[config.mk]
export PLATFORM = ihp-sg13g2
export DESIGN_NAME = fetch_stage_flat
export DESIGN_NICKNAME = d
export VERILOG_FILES = /design/src/rtl/fetch_stage_if.sv /design/src/rtl/fetch_stage.sv /design/src/flat_wrapper.sv
export SDC_FILE = /design/constraint.sdc
export NUM_CORES = 1
export LEC_CHECK = 0
export ABC_AREA = 1
export BUFFER_PORTS_ARGS = -buffer_cell sg13g2_buf_2
export CORE_MARGIN = 20
export CORE_UTILIZATION = 26
export DETAILED_ROUTE_END_ITERATION = 8
export GPL_TIMING_DRIVEN = 0
export HOLD_SLACK_MARGIN = 0.06
export PLACE_DENSITY = 0.43
export SKIP_LAST_GASP = 1
export SLEW_MARGIN = 25
export SYNTH_ARGS = -nofsm -noshare
export SYNTH_HDL_FRONTEND = slang
export SYNTH_SLANG_ARGS = --single-unit
[constraint.sdc]
create_clock -name clk -period 2.7 [get_ports clk]
set_input_delay 0.27 -clock clk [delete_from_list [all_inputs] [get_ports clk]]
set_output_delay 0.27 -clock clk [all_outputs]
set_load 0.02 [all_outputs]
[src/rtl/fetch_stage_if.sv]
// Instruction-cache / ITLB lookup bus between the fetch stage (master) and the cache (slave).
interface fetch_stage_if;
    logic [31:0] ic_addr;
    logic        ic_miss_req;
    logic        itlb_miss;
    logic        ic_hit;
    logic [31:0] ic_rdata;
    logic        ic_fill_done;

    modport master (output ic_addr, ic_miss_req,
                    input  itlb_miss, ic_hit, ic_rdata, ic_fill_done);
    modport slave  (input  ic_addr, ic_miss_req,
                    output itlb_miss, ic_hit, ic_rdata, ic_fill_done);
endinterface

[src/rtl/fetch_stage.sv]
// Instruction-fetch stage: owns the PC, looks up the icache, sequences misses,
// applies trap/iret/branch redirects and drives the IF/ID register.
module fetch_stage #(
    parameter logic [31:0] RESET_PC  = 32'h0000_1000,
    parameter logic [31:0] TRAP_PC   = 32'h0000_2000,
    parameter logic [31:0] NOP_INSTR = 32'h0000_0000
) (
    input  logic          clk,
    input  logic          reset,
    input  logic          EN_REG_FETCH,
    input  logic          flush,
    input  logic          branch_taken,
    input  logic [31:0]   branch_target,
    input  logic          trap,
    input  logic          iret,
    input  logic [31:0]   iret_pc,
    fetch_stage_if.master ic,
    output logic          block_pipe_instr_cache,
    output logic [31:0]   instruction,
    output logic [31:0]   PCNEXT,
    output logic [31:0]   PC_INIT,
    output logic          TLB_MISS_INST
);
    typedef enum logic {RUN, MISS_WAIT} state_t;

    typedef struct packed {
        logic [31:0] instr;
        logic [31:0] pcnext;
        logic [31:0] pcinit;
        logic        tlb;
    } ifid_t;

    localparam ifid_t IFID_NOP = '{instr: NOP_INSTR, pcnext: '0, pcinit: '0, tlb: 1'b0};

    state_t      state, state_nxt;
    logic [31:0] pc, pc_nxt, pc_plus4;
    logic [31:0] pend_pc, pend_pc_nxt;
    logic        pend_vld, pend_vld_nxt;
    logic [1:0]  pend_prio, pend_prio_nxt;
    ifid_t       ifid, ifid_nxt;
    logic        redirect, miss_req;
    logic [31:0] redir_tgt;
    logic [1:0]  redir_prio;

    assign pc_plus4 = pc + 32'd4;

    // Priority encode: trap(3) > iret(2) > branch(1).
    always_comb begin
        redirect   = trap | iret | branch_taken;
        redir_tgt  = branch_target;
        redir_prio = branch_taken ? 2'd1 : 2'd0;
        if (trap) begin
            redir_tgt  = TRAP_PC;
            redir_prio = 2'd3;
        end else if (iret) begin
            redir_tgt  = iret_pc;
            redir_prio = 2'd2;
        end
    end

    always_comb begin
        state_nxt     = state;
        pc_nxt        = pc;
        pend_pc_nxt   = pend_pc;
        pend_vld_nxt  = pend_vld;
        pend_prio_nxt = pend_prio;
        ifid_nxt      = ifid;
        miss_req      = 1'b0;
        case (state)
            RUN: begin
                if (redirect) begin
                    pc_nxt = redir_tgt;
                    if (EN_REG_FETCH) ifid_nxt = IFID_NOP;
                end else if (ic.itlb_miss) begin
                    // PC holds; the downstream trap will redirect us.
                    if (EN_REG_FETCH) ifid_nxt = '{NOP_INSTR, pc_plus4, pc, 1'b1};
                end else if (ic.ic_hit) begin
                    if (EN_REG_FETCH) begin
                        ifid_nxt = '{ic.ic_rdata, pc_plus4, pc, 1'b0};
                        pc_nxt   = pc_plus4;
                    end
                end else begin
                    miss_req  = 1'b1;
                    state_nxt = MISS_WAIT;
                end
            end
            MISS_WAIT: begin
                // A held redirect is only displaced by one of equal or higher priority.
                if (redirect && (!pend_vld || redir_prio >= pend_prio)) begin
                    pend_pc_nxt   = redir_tgt;
                    pend_vld_nxt  = 1'b1;
                    pend_prio_nxt = redir_prio;
                end
                if (ic.ic_fill_done) begin
                    state_nxt = RUN;
                    if (pend_vld_nxt) pc_nxt = pend_pc_nxt;
                    pend_vld_nxt  = 1'b0;
                    pend_prio_nxt = 2'd0;
                end
            end
            default: state_nxt = RUN;
        endcase
        if (flush) ifid_nxt = IFID_NOP;
    end

    always_ff @(posedge clk or negedge reset) begin
        if (!reset) begin
            state     <= RUN;
            pc        <= RESET_PC;
            pend_pc   <= '0;
            pend_vld  <= 1'b0;
            pend_prio <= 2'd0;
            ifid      <= IFID_NOP;
        end else begin
            state     <= state_nxt;
            pc        <= pc_nxt;
            pend_pc   <= pend_pc_nxt;
            pend_vld  <= pend_vld_nxt;
            pend_prio <= pend_prio_nxt;
            ifid      <= ifid_nxt;
        end
    end

    assign ic.ic_addr     = pc;
    assign ic.ic_miss_req = miss_req & reset;
    assign block_pipe_instr_cache = (state == MISS_WAIT) |
        ((state == RUN) & ~ic.ic_hit & ~ic.itlb_miss & ~redirect);

    assign instruction   = ifid.instr;
    assign PCNEXT        = ifid.pcnext;
    assign PC_INIT       = ifid.pcinit;
    assign TLB_MISS_INST = ifid.tlb;
endmodule

[src/flat_wrapper.sv]
// flat-port wrapper written by rule: the top's interface ports become plain ports
module fetch_stage_flat 
#(
    parameter logic [31:0] RESET_PC  = 32'h0000_1000,
    parameter logic [31:0] TRAP_PC   = 32'h0000_2000,
    parameter logic [31:0] NOP_INSTR = 32'h0000_0000
)
  (clk, reset, EN_REG_FETCH, flush, branch_taken, branch_target, trap, iret, iret_pc, block_pipe_instr_cache, instruction, PCNEXT, PC_INIT, TLB_MISS_INST, ic_ic_addr, ic_ic_miss_req, ic_itlb_miss, ic_ic_hit, ic_ic_rdata, ic_ic_fill_done);
  fetch_stage_if ic_i ();
  input  logic clk;
  input  logic reset;
  input  logic EN_REG_FETCH;
  input  logic flush;
  input  logic branch_taken;
  input  logic [31:0] branch_target;
  input  logic trap;
  input  logic iret;
  input  logic [31:0] iret_pc;
  output logic block_pipe_instr_cache;
  output logic [31:0] instruction;
  output logic [31:0] PCNEXT;
  output logic [31:0] PC_INIT;
  output logic TLB_MISS_INST;
  output wire logic [$bits(ic_i.ic_addr)-1:0] ic_ic_addr;
  output wire logic [$bits(ic_i.ic_miss_req)-1:0] ic_ic_miss_req;
  input wire logic [$bits(ic_i.itlb_miss)-1:0] ic_itlb_miss;
  input wire logic [$bits(ic_i.ic_hit)-1:0] ic_ic_hit;
  input wire logic [$bits(ic_i.ic_rdata)-1:0] ic_ic_rdata;
  input wire logic [$bits(ic_i.ic_fill_done)-1:0] ic_ic_fill_done;
  assign ic_ic_addr = ic_i.ic_addr;
  assign ic_ic_miss_req = ic_i.ic_miss_req;
  assign ic_i.itlb_miss = ic_itlb_miss;
  assign ic_i.ic_hit = ic_ic_hit;
  assign ic_i.ic_rdata = ic_ic_rdata;
  assign ic_i.ic_fill_done = ic_ic_fill_done;
  fetch_stage #(.RESET_PC(RESET_PC), .TRAP_PC(TRAP_PC), .NOP_INSTR(NOP_INSTR)) u_core (.clk(clk), .reset(reset), .EN_REG_FETCH(EN_REG_FETCH), .flush(flush), .branch_taken(branch_taken), .branch_target(branch_target), .trap(trap), .iret(iret), .iret_pc(iret_pc), .ic(ic_i), .block_pipe_instr_cache(block_pipe_instr_cache), .instruction(instruction), .PCNEXT(PCNEXT), .PC_INIT(PC_INIT), .TLB_MISS_INST(TLB_MISS_INST));
endmodule
==> impl_metrics.tcl, run 1 <==
set metrics [dict create \
    status "finished with violations" \
    failed_checks "max-fanout violations" \
    p_leak_nw 2330 \
    fin_crit_sh_pct 99.9 \
    yosys_most_used_dff "dfrbpq_1" \
    dp_slack_ns -0.381 \
    clk_latency_ns 0.38 \
    dieArea_um2 77200 \
    start_util_pct 26.4 \
    grt_overflow 0 \
    synth-compound-area-share_pct 17.6 \
    cpMostUsedCell "buf_1" \
    routed_wl_um 49600 \
    drv_fanout 1 \
    synth.mux.area_fraction_pct 0 \
    cts_tree "built" \
    arrival_ns 2.94 \
    grt_start_max_net_pins 17 \
    antenna_cells 0 \
    grt_usage_pct 8.27 \
    drt_pre_antenna_iters 5 \
    drc 0 \
    setup_violations 0 \
    synth_xor_area_share_pct 1.38 \
    wl_metal2_um 24500 \
    taps 0 \
    clkSinkCount 163 \
    cp-end-kind "flop" \
    slowest_stage "dfrbpq_2" \
    synth_most_common_cell "o21ai_1" \
    max_stage_delay_ns 0.21 \
    ant_nets 0 \
    ir_worst_vdd_mv 11.3 \
    finClkSkew_ns 0.0165 \
    die_width_um 278 \
    path_max_fanout 5 \
    syn_avg_cell_area_um2 15.0 \
    syn_area_um2 14700 \
    placeableCoreArea_um2 55700 \
    syn_inst 981 \
    root_buffer "buf_8" \
    clk_pin_slew_ns 0.03 \
    top_layer_used "Metal4" \
    wl_per_cell_um 34.7 \
    layout-drive-gt1-share_pct 21.1 \
    fin_util_pct 35.7 \
    rows 62 \
    worstHoldPathType "in2reg" \
    die_h_um 278 \
    grt_pass1_wl_um 69800 \
    seq_area_frac_synth_pct 54.3 \
    wl_metal4_um 1170 \
    synth_comb_area_leader "simple AND/OR/NAND/NOR gates" \
    crit_required_ns 2.94 \
    fmax_ghz 0.371 \
    slew_headroom_pct 82.5 \
    yosys.area_share.simple_pct 18.2 \
    worstSetupStartpointType "flop" \
    synth_area_leaders "dfrbpq_1 54%, o21ai_1 12%, inv_1 5.5%, nand2_1 5.1%, nand3_1 4.8%" \
    yosysWarnings 1 \
    syn-num-nets 1087 \
    fin_crit_ns 2.70 \
    rsz0062_at_grt "yes" \
    synth.largest_area_cell "dfrbpq_1" \
    synth_commonest_cells "190 x o21ai_1, 163 x dfrbpq_1, 148 x inv_1" \
    setup_ws_ns 0.00341 \
    drt_iter0_drc 405 \
    cts_buffer_depth 3 \
    final-instance-count-excl-fill 1431 \
    dp_cells 1301 \
    place_area_um2 17500 \
    netlist.area_leader.share_pct 54.3 \
    first_global_vias 8674 \
    setup.worst_path.class "reg2reg" \
    htree_levels 5 \
    cts_made_buffers 49 \
    ys_types 24 \
    maxCapViolations 0 \
    tightest_slew_ns 0.439 \
    finalInstanceArea_um2 19900 \
    ys_ff_latch 163 \
    antenna_found_initial 0 \
    slew_viol_final 0 \
    vias_per_cell 5.81 \
    place_hpwl_um 40400 \
    hold_viol_final 0 \
    ios 237 \
    final.fill_count 3728 \
    syn_to_final_growth_pct 35.1 \
    port_buffers 234 \
    fin_tns_setup_ns 0 \
    nets 1536 \
    power.density_nw_per_um2 355 \
    dr_wl_metal3_um 23900 \
    vias 8314 \
    gp_congestion 0.541 \
]
==> critical path: cells and delay by family, from the launching register on <==
kind	cells	cell delay [ns]
AOI/OAI and AO/OA	1	0.05
xor gates and xnor gates	1	0.13
buffers and inverters	21	1.51
DFF	1	0.21
and+or+nand+nor	5	0.68
==> power by group <==
group          internal [mW]  switching (mW)  total, mW
logic                  0.286           0.473      0.759
clock network           1.76           0.848       2.61
registers               3.58          0.0929       3.68
total                   5.63            1.41       7.05
==> cell type report <==
cell class	instances	area (µm²)	share of cell area, %
clock buffer	49	1500	7.57
inverter	151	831	4.18
buffer	59	432	2.17
clock inverter	3	16.3	0.0822
timing repair buffer	398	3630	18.3
multi-input combinational	608	5480	27.5
sequential	163	7990	40.2
==> flip-flops by register name, summed over array words and instances (netlist names) <==
name,count
u_core.ic.ic_addr,32
u_core.instruction,32
u_core.state,1
u_core.pend_prio,2
u_core.TLB_MISS_INST,1
u_core.PCNEXT,30
u_core.pend_vld,1
u_core.pend_pc,32
u_core.PC_INIT,32
==> path summary, 6_finish.rpt <==
kind / startpoint / to / slack, ns / depth (start not counted)
worst max-delay path: u_core.ic.ic_addr[2]$_DFFE_PN0P_ / u_core.PCNEXT[11]$_DFFE_PN0P_ / 0.003 / 28
worst min-delay path: ic_ic_fill_done / u_core.pend_prio[0]$_DFFE_PN0P_ / 0.16 / 4
worst max register to register: u_core.ic.ic_addr[2]$_DFFE_PN0P_ / u_core.PCNEXT[11]$_DFFE_PN0P_ / 0.003 / 28
worst min register to register: u_core.PC_INIT[30]$_DFFE_PN0P_ / u_core.PC_INIT[30]$_DFFE_PN0P_ / 0.29 / 2
max in group asynchronous: reset / u_core.PC_INIT[19]$_DFFE_PN0P_ / 1.35 / 6
min in group asynchronous: reset / u_core.instruction[5]$_DFFE_PN0P_ / 0.42 / 3
==> cells in the final DEF (no fill, tap or decap) <==
| cell type | synthesis | layout |
|---|---|---|
| nand4_1 | 4 | 4 |
| a21oi_1 | 56 | 55 |
| nor2_1 | 48 | 48 |
| a21o_1 | 5 | 5 |
| nand2b_2 | 0 | 1 |
| dfrbpq_1 | 163 | 161 |
| a21oi_2 | 0 | 1 |
| nand2b_1 | 54 | 53 |
| xnor2_1 | 13 | 13 |
| nand2_2 | 1 | 1 |
| inv_4 | 1 | 1 |
| and2_1 | 4 | 4 |
| nor3_1 | 6 | 6 |
| a22oi_1 | 27 | 27 |
| dfrbpq_2 | 0 | 2 |
| buf_2 | 2 | 237 |
| o21ai_1 | 190 | 190 |
| inv_2 | 2 | 2 |
| nand2_1 | 104 | 104 |
| nand3b_1 | 3 | 3 |
| nor2b_1 | 3 | 3 |
| inv_1 | 148 | 151 |
| and3_1 | 5 | 5 |
| buf_8 | 0 | 34 |
| xor2_1 | 1 | 1 |
| buf_4 | 0 | 1 |
| nor3_2 | 6 | 6 |
| buf_16 | 0 | 16 |
| dlygate4sd3_1 | 0 | 32 |
| buf_1 | 57 | 186 |
| nand3_1 | 78 | 78 |
==> cell families (layout without fill, tap and decap cells) <==
group,Yosys count,in the layout
compound gates,278,278
xor+xnor,14,14
buf+inv,210,660
flops,163,163
simple gates,316,316
==> what timing repair did <==
action | CTS | global route
setup buffers | 6 | 41
pin swaps | 6 | 13
hold buffers | 30 | 2
endpoints found under the setup margin | 18 | 15
gates resized for setup | 1 | 3
endpoints found under the hold margin | 30 | 2
==> metrics by stage <==
| stage | power [mW] | hold WS [ns] |
|---|---|---|
| 4_1_cts | 7.07 | 0.0611 |
| 6_report | 7.05 | 0.164 |
| 5_1_grt | 7.29 | 0.139 |
| 2_1_floorplan | 4.06 | 0.271 |
| 3_5_place_dp | 4.43 | 0.280 |
| 3_3_place_gp | 4.41 | 0.279 |
==> per-layer routing <==
layer | vias up | track usage (%)
Metal3 | 140 | 14.2
Metal1 | 4272 | -
Metal5 | - | 0
Metal2 | 3902 | 19.4
Metal4 | 0 | 0
Power figures use the tool's default switching activity.
==> run 2, diff against run 1 <==
- PLACE_DENSITY: 0.43 -> default
==> run 2 against run 1 <==
  * The flow finishes with violations (max-fanout violations, negative setup slack)
  * Setup slack got worse by 0.013 ns
  * Flip-flop and latch count did not move
  * Non-clock buffer count rose by 7
  * Sequential share of layout area fell by 0.069 points
  * Critical path depth fell by 1
==> impl_metrics.tcl, run 2 (synthesis gave the netlist of run 1 again) <==
set metrics [dict create \
    antenna_cells 0 \
    routed_wl_um 49300 \
    worstHoldPathType "in2reg" \
    die_width_um 278 \
    vias_per_cell 6.05 \
    crit_required_ns 2.95 \
    setup_violations 1 \
    die_h_um 278 \
    power.total_mw 7.05 \
    power.density_nw_per_um2 354 \
    grt_pass1_wl_um 68700 \
    p_leak_nw 2350 \
    fin_crit_sh_pct 100 \
    fmax_ghz 0.369 \
    path_max_fanout 5 \
    place_area_um2 17500 \
    failed_checks "max-fanout violations, negative setup slack" \
    final_common_cell "buf_2" \
    slew_viol_final 0 \
    worstHoldStart "ic_ic_rdata[24]" \
    hold_slack_ns 0.0841 \
    status "finished with violations" \
    grt_usage_pct 8.09 \
    clkSinkCount 163 \
    hold_depth 3 \
    gp_congestion 0.558 \
    final_cell_mix "238 x buf_2, 194 x buf_1, 190 x o21ai_1, 161 x dfrbpq_1, 150 x inv_1" \
    finClkSkew_ns 0.0239 \
    drt_pre_antenna_iters 5 \
    ant_nets 0 \
    taps 0 \
    drv_fanout 1 \
    setup.worst_path.class "reg2reg" \
    reg2reg_depth 27 \
    dieArea_um2 77200 \
    rows 62 \
    cts_buffer_depth 3 \
    worstSetupStartpointType "flop" \
    ir_worst_vdd_mv 8.22 \
    grt_start_max_net_pins 17 \
    clk_pin_slew_ns 0.03 \
    place_hpwl_um 39600 \
    r2r_end "u_core.ic.ic_addr[11]$_DFFE_PN0P_" \
    htree_levels 5 \
    dp_cells 1302 \
    wl_per_cell_um 34.3 \
    setup_ws_ns -0.00967 \
    cts_made_buffers 49 \
    vias 8707 \
    arrival_ns 2.96 \
    port_buffers 234 \
    slew_headroom_pct 85.3 \
    r2r_start "u_core.ic.ic_addr[2]$_DFFE_PN0P_" \
    first_global_vias 8609 \
    ios 237 \
    ff_latch_area_um2 7990 \
    layout-drive-gt1-share_pct 21.1 \
    fin_crit_ns 2.71 \
    drc 0 \
    grt_overflow 0 \
    final.fill_count 3602 \
    rsz0062_at_grt "yes" \
    cp-end-kind "flop" \
    reg2reg_slack_ns -0.01 \
    multi_input_area_um2 5470 \
    final-instance-count-excl-fill 1438 \
    root_buffer "buf_8" \
    hold_viol_final 0 \
    tightest_slew_ns 0.368 \
    start_util_pct 26.4 \
    whs_endpoint "u_core.instruction[24]$_DFFE_PN0P_" \
    antenna_found_initial 0 \
    clk_latency_ns 0.39 \
    nets 1543 \
    drt_iter0_drc 430 \
    syn_to_final_growth_pct 35.3 \
    placeableCoreArea_um2 55700 \
    cts_tree "built" \
    finalInstanceArea_um2 19900 \
    maxCapViolations 0 \
]
-- run 2: final cells by class --
| class | instances | area share, % |
|---|---|---|
| plain buffers | 59 | 2.17 |
| flip-flops and latches | 163 | 40.1 |
| repair buffers | 405 | 18.4 |
| clock inverters | 3 | 0.0820 |
| multi-input cells | 608 | 27.5 |
| inverters | 151 | 4.18 |
| clock buffers | 49 | 7.55 |
-- run 2: through the flow --
stage                     utilization (%)  worst slack (ns)   TNS, ns
after global routing                 35.8            -0.205     -1.24
after floorplan                         -             0.357         0
after global placement               30.2            -0.226     -1.92
after detailed placement             31.4            -0.279     -2.47
after CTS                            35.2          0.000201         0
final                                35.8          -0.00967  -0.00967
-- run 2: repair_timing --
item                                    in CTS  in global routing
endpoints found under the setup margin      16                 22
resized for setup                            0                  6
pin swaps                                    7                 13
endpoints found under the hold margin       29                  2
setup buffers                               17                 39
hold buffers                                29                  2
-- run 2: critical path, cell delays in order (launching register included) --
cell and delay (ns):
dfrbpq_2 0.21, nand2_2 0.08, nor3_2 0.14, nand4_1 0.18
nor3_2 0.18, buf_1 0.11, buf_1 0.08, buf_1 0.07
buf_1 0.07, buf_1 0.06, buf_1 0.06, buf_1 0.07
buf_1 0.07, buf_1 0.07, buf_1 0.07, buf_1 0.08
buf_1 0.10, buf_1 0.08, buf_1 0.07, buf_1 0.07
buf_1 0.08, buf_1 0.07, buf_1 0.06, buf_1 0.06
buf_1 0.08, xnor2_1 0.12, nand2_1 0.09, a22oi_1 0.09
-- run 2: power breakdown --
part / switching, mW / internal, mW
combinational: 0.478 / 0.285
clock: 0.838 / 1.76
sequential: 0.0972 / 3.59
-- run 2: worst max-delay path by stage --
stage,startpoint,end,slack (ns)
6_report,u_core.ic.ic_addr[2]$_DFFE_PN0P_,u_core.ic.ic_addr[11]$_DFFE_PN0P_,-0.01
3_5_place_dp,u_core.ic.ic_addr[2]$_DFFE_PN0P_,u_core.PCNEXT[31]$_DFFE_PN0P_,-0.28
3_3_place_gp,u_core.ic.ic_addr[2]$_DFFE_PN0P_,u_core.PCNEXT[31]$_DFFE_PN0P_,-0.23
5_1_grt,u_core.ic.ic_addr[2]$_DFFE_PN0P_,u_core.ic.ic_addr[11]$_DFFE_PN0P_,-0.20
2_1_floorplan,u_core.ic.ic_addr[2]$_DFFE_PN0P_,u_core.ic.ic_addr[30]$_DFFE_PN0P_,0.36
4_1_cts,u_core.ic.ic_addr[2]$_DFFE_PN0P_,u_core.ic.ic_addr[30]$_DFFE_PN0P_,0.0002
-- run 2: layer usage --
layer	GRT usage, %	vias to the layer above	routed length [µm]
Metal5	0	-	23
Metal4	0	4	1710
Metal3	13.6	278	23200
Metal2	19.3	4145	24400
Metal1	-	4280	-
==> run 3, diff against run 2 <==
- HOLD_SLACK_MARGIN: 0.06 -> default
- PLACE_DENSITY: default -> 0.44
- SETUP_SLACK_MARGIN: default -> 0.4
==> run 3 against run 2 <==
  * The flow finishes with violations (max-fanout violations)
  * Clock power barely moved
  * Register-to-register slack better by 0.03 ns
  * Cell count fell by 1.6%
  * Combinational power about the same
  * Global-route usage up 0.24 points
  * Via count down 5.4%
  * Non-clock buffer count fell by 23
  * Critical path depth up 8
  * Worst hold slack lost 0.016 ns
  * Fmax is 0.99% higher
==> impl_metrics.tcl, run 3 (synthesis gave the netlist of run 1 again) <==
set metrics [dict create \
    routed_wl_um 49900 \
    cp.depth 35 \
    power.density_nw_per_um2 360 \
    final_cell_mix "250 x buf_2, 190 x o21ai_1, 186 x buf_1, 161 x dfrbpq_1, 148 x inv_1" \
    grt_overflow 0 \
    rsz0062_at_grt "yes" \
    path_max_fanout 2 \
    arrival_ns 2.92 \
    dieArea_um2 77200 \
    fin_crit_sh_pct 99.4 \
    reg2reg_slack_ns 0.02 \
    nets 1520 \
    finClkSkew_ns 0.00711 \
    die_h_um 278 \
    first_global_vias 8702 \
    clkSinkCount 163 \
    drv_fanout 1 \
    port_buffers 234 \
    grt_start_max_net_pins 17 \
    final-instance-count-excl-fill 1415 \
    worstHoldPathType "in2reg" \
    slew_headroom_pct 82.5 \
    antenna_cells 0 \
    grt_usage_pct 8.34 \
    hold_viol_final 0 \
    antenna_found_initial 0 \
    drt_iter0_drc 372 \
    htree_levels 5 \
    placeableCoreArea_um2 55700 \
    maxCapViolations 0 \
    worstSetupStartpointType "flop" \
    layout-drive-gt1-share_pct 23.3 \
    clk_latency_ns 0.37 \
    gp_congestion 0.558 \
    dp_cells 1303 \
    grt_pass1_wl_um 70000 \
    cp-endpoint "u_core.ic.ic_addr[5]$_DFFE_PN0P_" \
    finalInstanceArea_um2 19600 \
    cpMostUsedCell "buf_1" \
    status "finished with violations" \
    place_area_um2 17500 \
    tightest_slew_ns 0.438 \
    cts_tree "built" \
    fmax_ghz 0.373 \
    failed_checks "max-fanout violations" \
    start_util_pct 26.4 \
    max_stage_delay_ns 0.19 \
    crit_required_ns 2.93 \
    crit_buf_inv 28 \
    ir_worst_vdd_mv 6.85 \
    final_common_cell "buf_2" \
    fin_crit_ns 2.68 \
    r2r_end "u_core.ic.ic_addr[5]$_DFFE_PN0P_" \
    slowest_stage "dfrbpq_2" \
    ant_nets 0 \
    drt_pre_antenna_iters 4 \
    r2r_start "u_core.ic.ic_addr[3]$_DFFE_PN0P_" \
    startpoint "u_core.ic.ic_addr[3]$_DFFE_PN0P_" \
    taps 0 \
    drc 0 \
    root_buffer "buf_8" \
    cts_made_buffers 49 \
    rows 62 \
    wl_per_cell_um 35.3 \
    cts_buffer_depth 3 \
    slew_viol_final 0 \
    ios 237 \
    die_width_um 278 \
    reg2reg_depth 35 \
    setup_violations 0 \
    syn_to_final_growth_pct 33.0 \
    vias_per_cell 5.82 \
    cp-end-kind "flop" \
    setup.worst_path.class "reg2reg" \
    power.total_mw 7.04 \
    clk_pin_slew_ns 0.03 \
    fin_util_pct 35.1 \
    vias 8239 \
    place_hpwl_um 40500 \
    p_leak_nw 2350 \
    crit_family "buffers and inverters" \
]
[run 3: cell types whose count changed in the layout (fill, tap and decap cells not counted), sizes merged]
cell / change
buf: +8
dlygate4sd3: -31
[run 3: layout make-up]
cell class | count | area [µm²]
Multi-Input combinational cell | 608 | 5510
Inverter | 151 | 840
Timing Repair Buffer | 382 | 3280
Clock inverter | 3 | 16.3
Sequential cell | 163 | 7990
Clock buffer | 49 | 1500
Buffer | 59 | 432
Fill cell | 3739 | 36100
[run 3: timing repair]
| item | 4_1_cts | 5_1_grt |
|---|---|---|
| hold buffers | 0 | 0 |
| endpoints found under the hold margin | 0 | 0 |
| gates resized for setup | 9 | 19 |
| endpoints found under the setup margin | 26 | 52 |
| setup buffers | 47 | 13 |
| pin swaps | 15 | 22 |
[run 3: how the worst min path moves through the flow]
| stage | startpoint | to | slack (ns) | depth (start not counted) |
|---|---|---|---|---|
| floorplan | u_core.pend_pc[31]$_DFFE_PN0P_ | u_core.pend_pc[31]$_DFFE_PN0P_ | 0.27 | 2 |
| global placement | u_core.PC_INIT[24]$_DFFE_PN0P_ | u_core.PC_INIT[24]$_DFFE_PN0P_ | 0.28 | 2 |
| detailed placement | u_core.PC_INIT[3]$_DFFE_PN0P_ | u_core.PC_INIT[3]$_DFFE_PN0P_ | 0.28 | 2 |
| CTS | ic_ic_rdata[31] | u_core.instruction[31]$_DFFE_PN0P_ | 0.04 | 3 |
| global route | ic_ic_rdata[31] | u_core.instruction[31]$_DFFE_PN0P_ | 0.04 | 3 |
| finish | ic_ic_rdata[31] | u_core.instruction[31]$_DFFE_PN0P_ | 0.07 | 3 |
[run 3: worst reg2reg max path: cells and delay by family (launching register included)]
family | cells | stage delay, ns
AND/OR/NAND/NOR | 5 | 0.31
flip-flops | 1 | 0.19
buffers and inverters | 28 | 1.85
AO/OA/AOI/OAI | 2 | 0.19
[run 3: power by group]
| part | total, mW | switching, mW | internal, mW |
|---|---|---|---|
| registers | 3.68 | 0.0913 | 3.58 |
| logic | 0.766 | 0.487 | 0.279 |
| clock network | 2.60 | 0.834 | 1.76 |
| total | 7.04 | 1.41 | 5.62 |
[run 3: per-stage QoR]
step	setup WS, ns	setup TNS (ns)	hold WS, ns
2_1_floorplan	0.393	0	0.271
4_1_cts	0.217	0	0.0373
5_1_grt	-0.134	-0.378	0.0364
6_report	0.0169	0	0.0686
3_5_place_dp	-0.403	-4.57	0.283
3_3_place_gp	-0.363	-10.30	0.278
[run 3: routing by layer]
layer   wire length (µm)  global-route usage, %  up-vias  share of wire (%)
Metal5                 0                      0        -                  0
Metal3             24500                   14.6      157                 49
Metal1                 -                      -     4236                  -
Metal2             24100                   18.9     3846                 48
Metal4              1270                  0.268        0                2.5
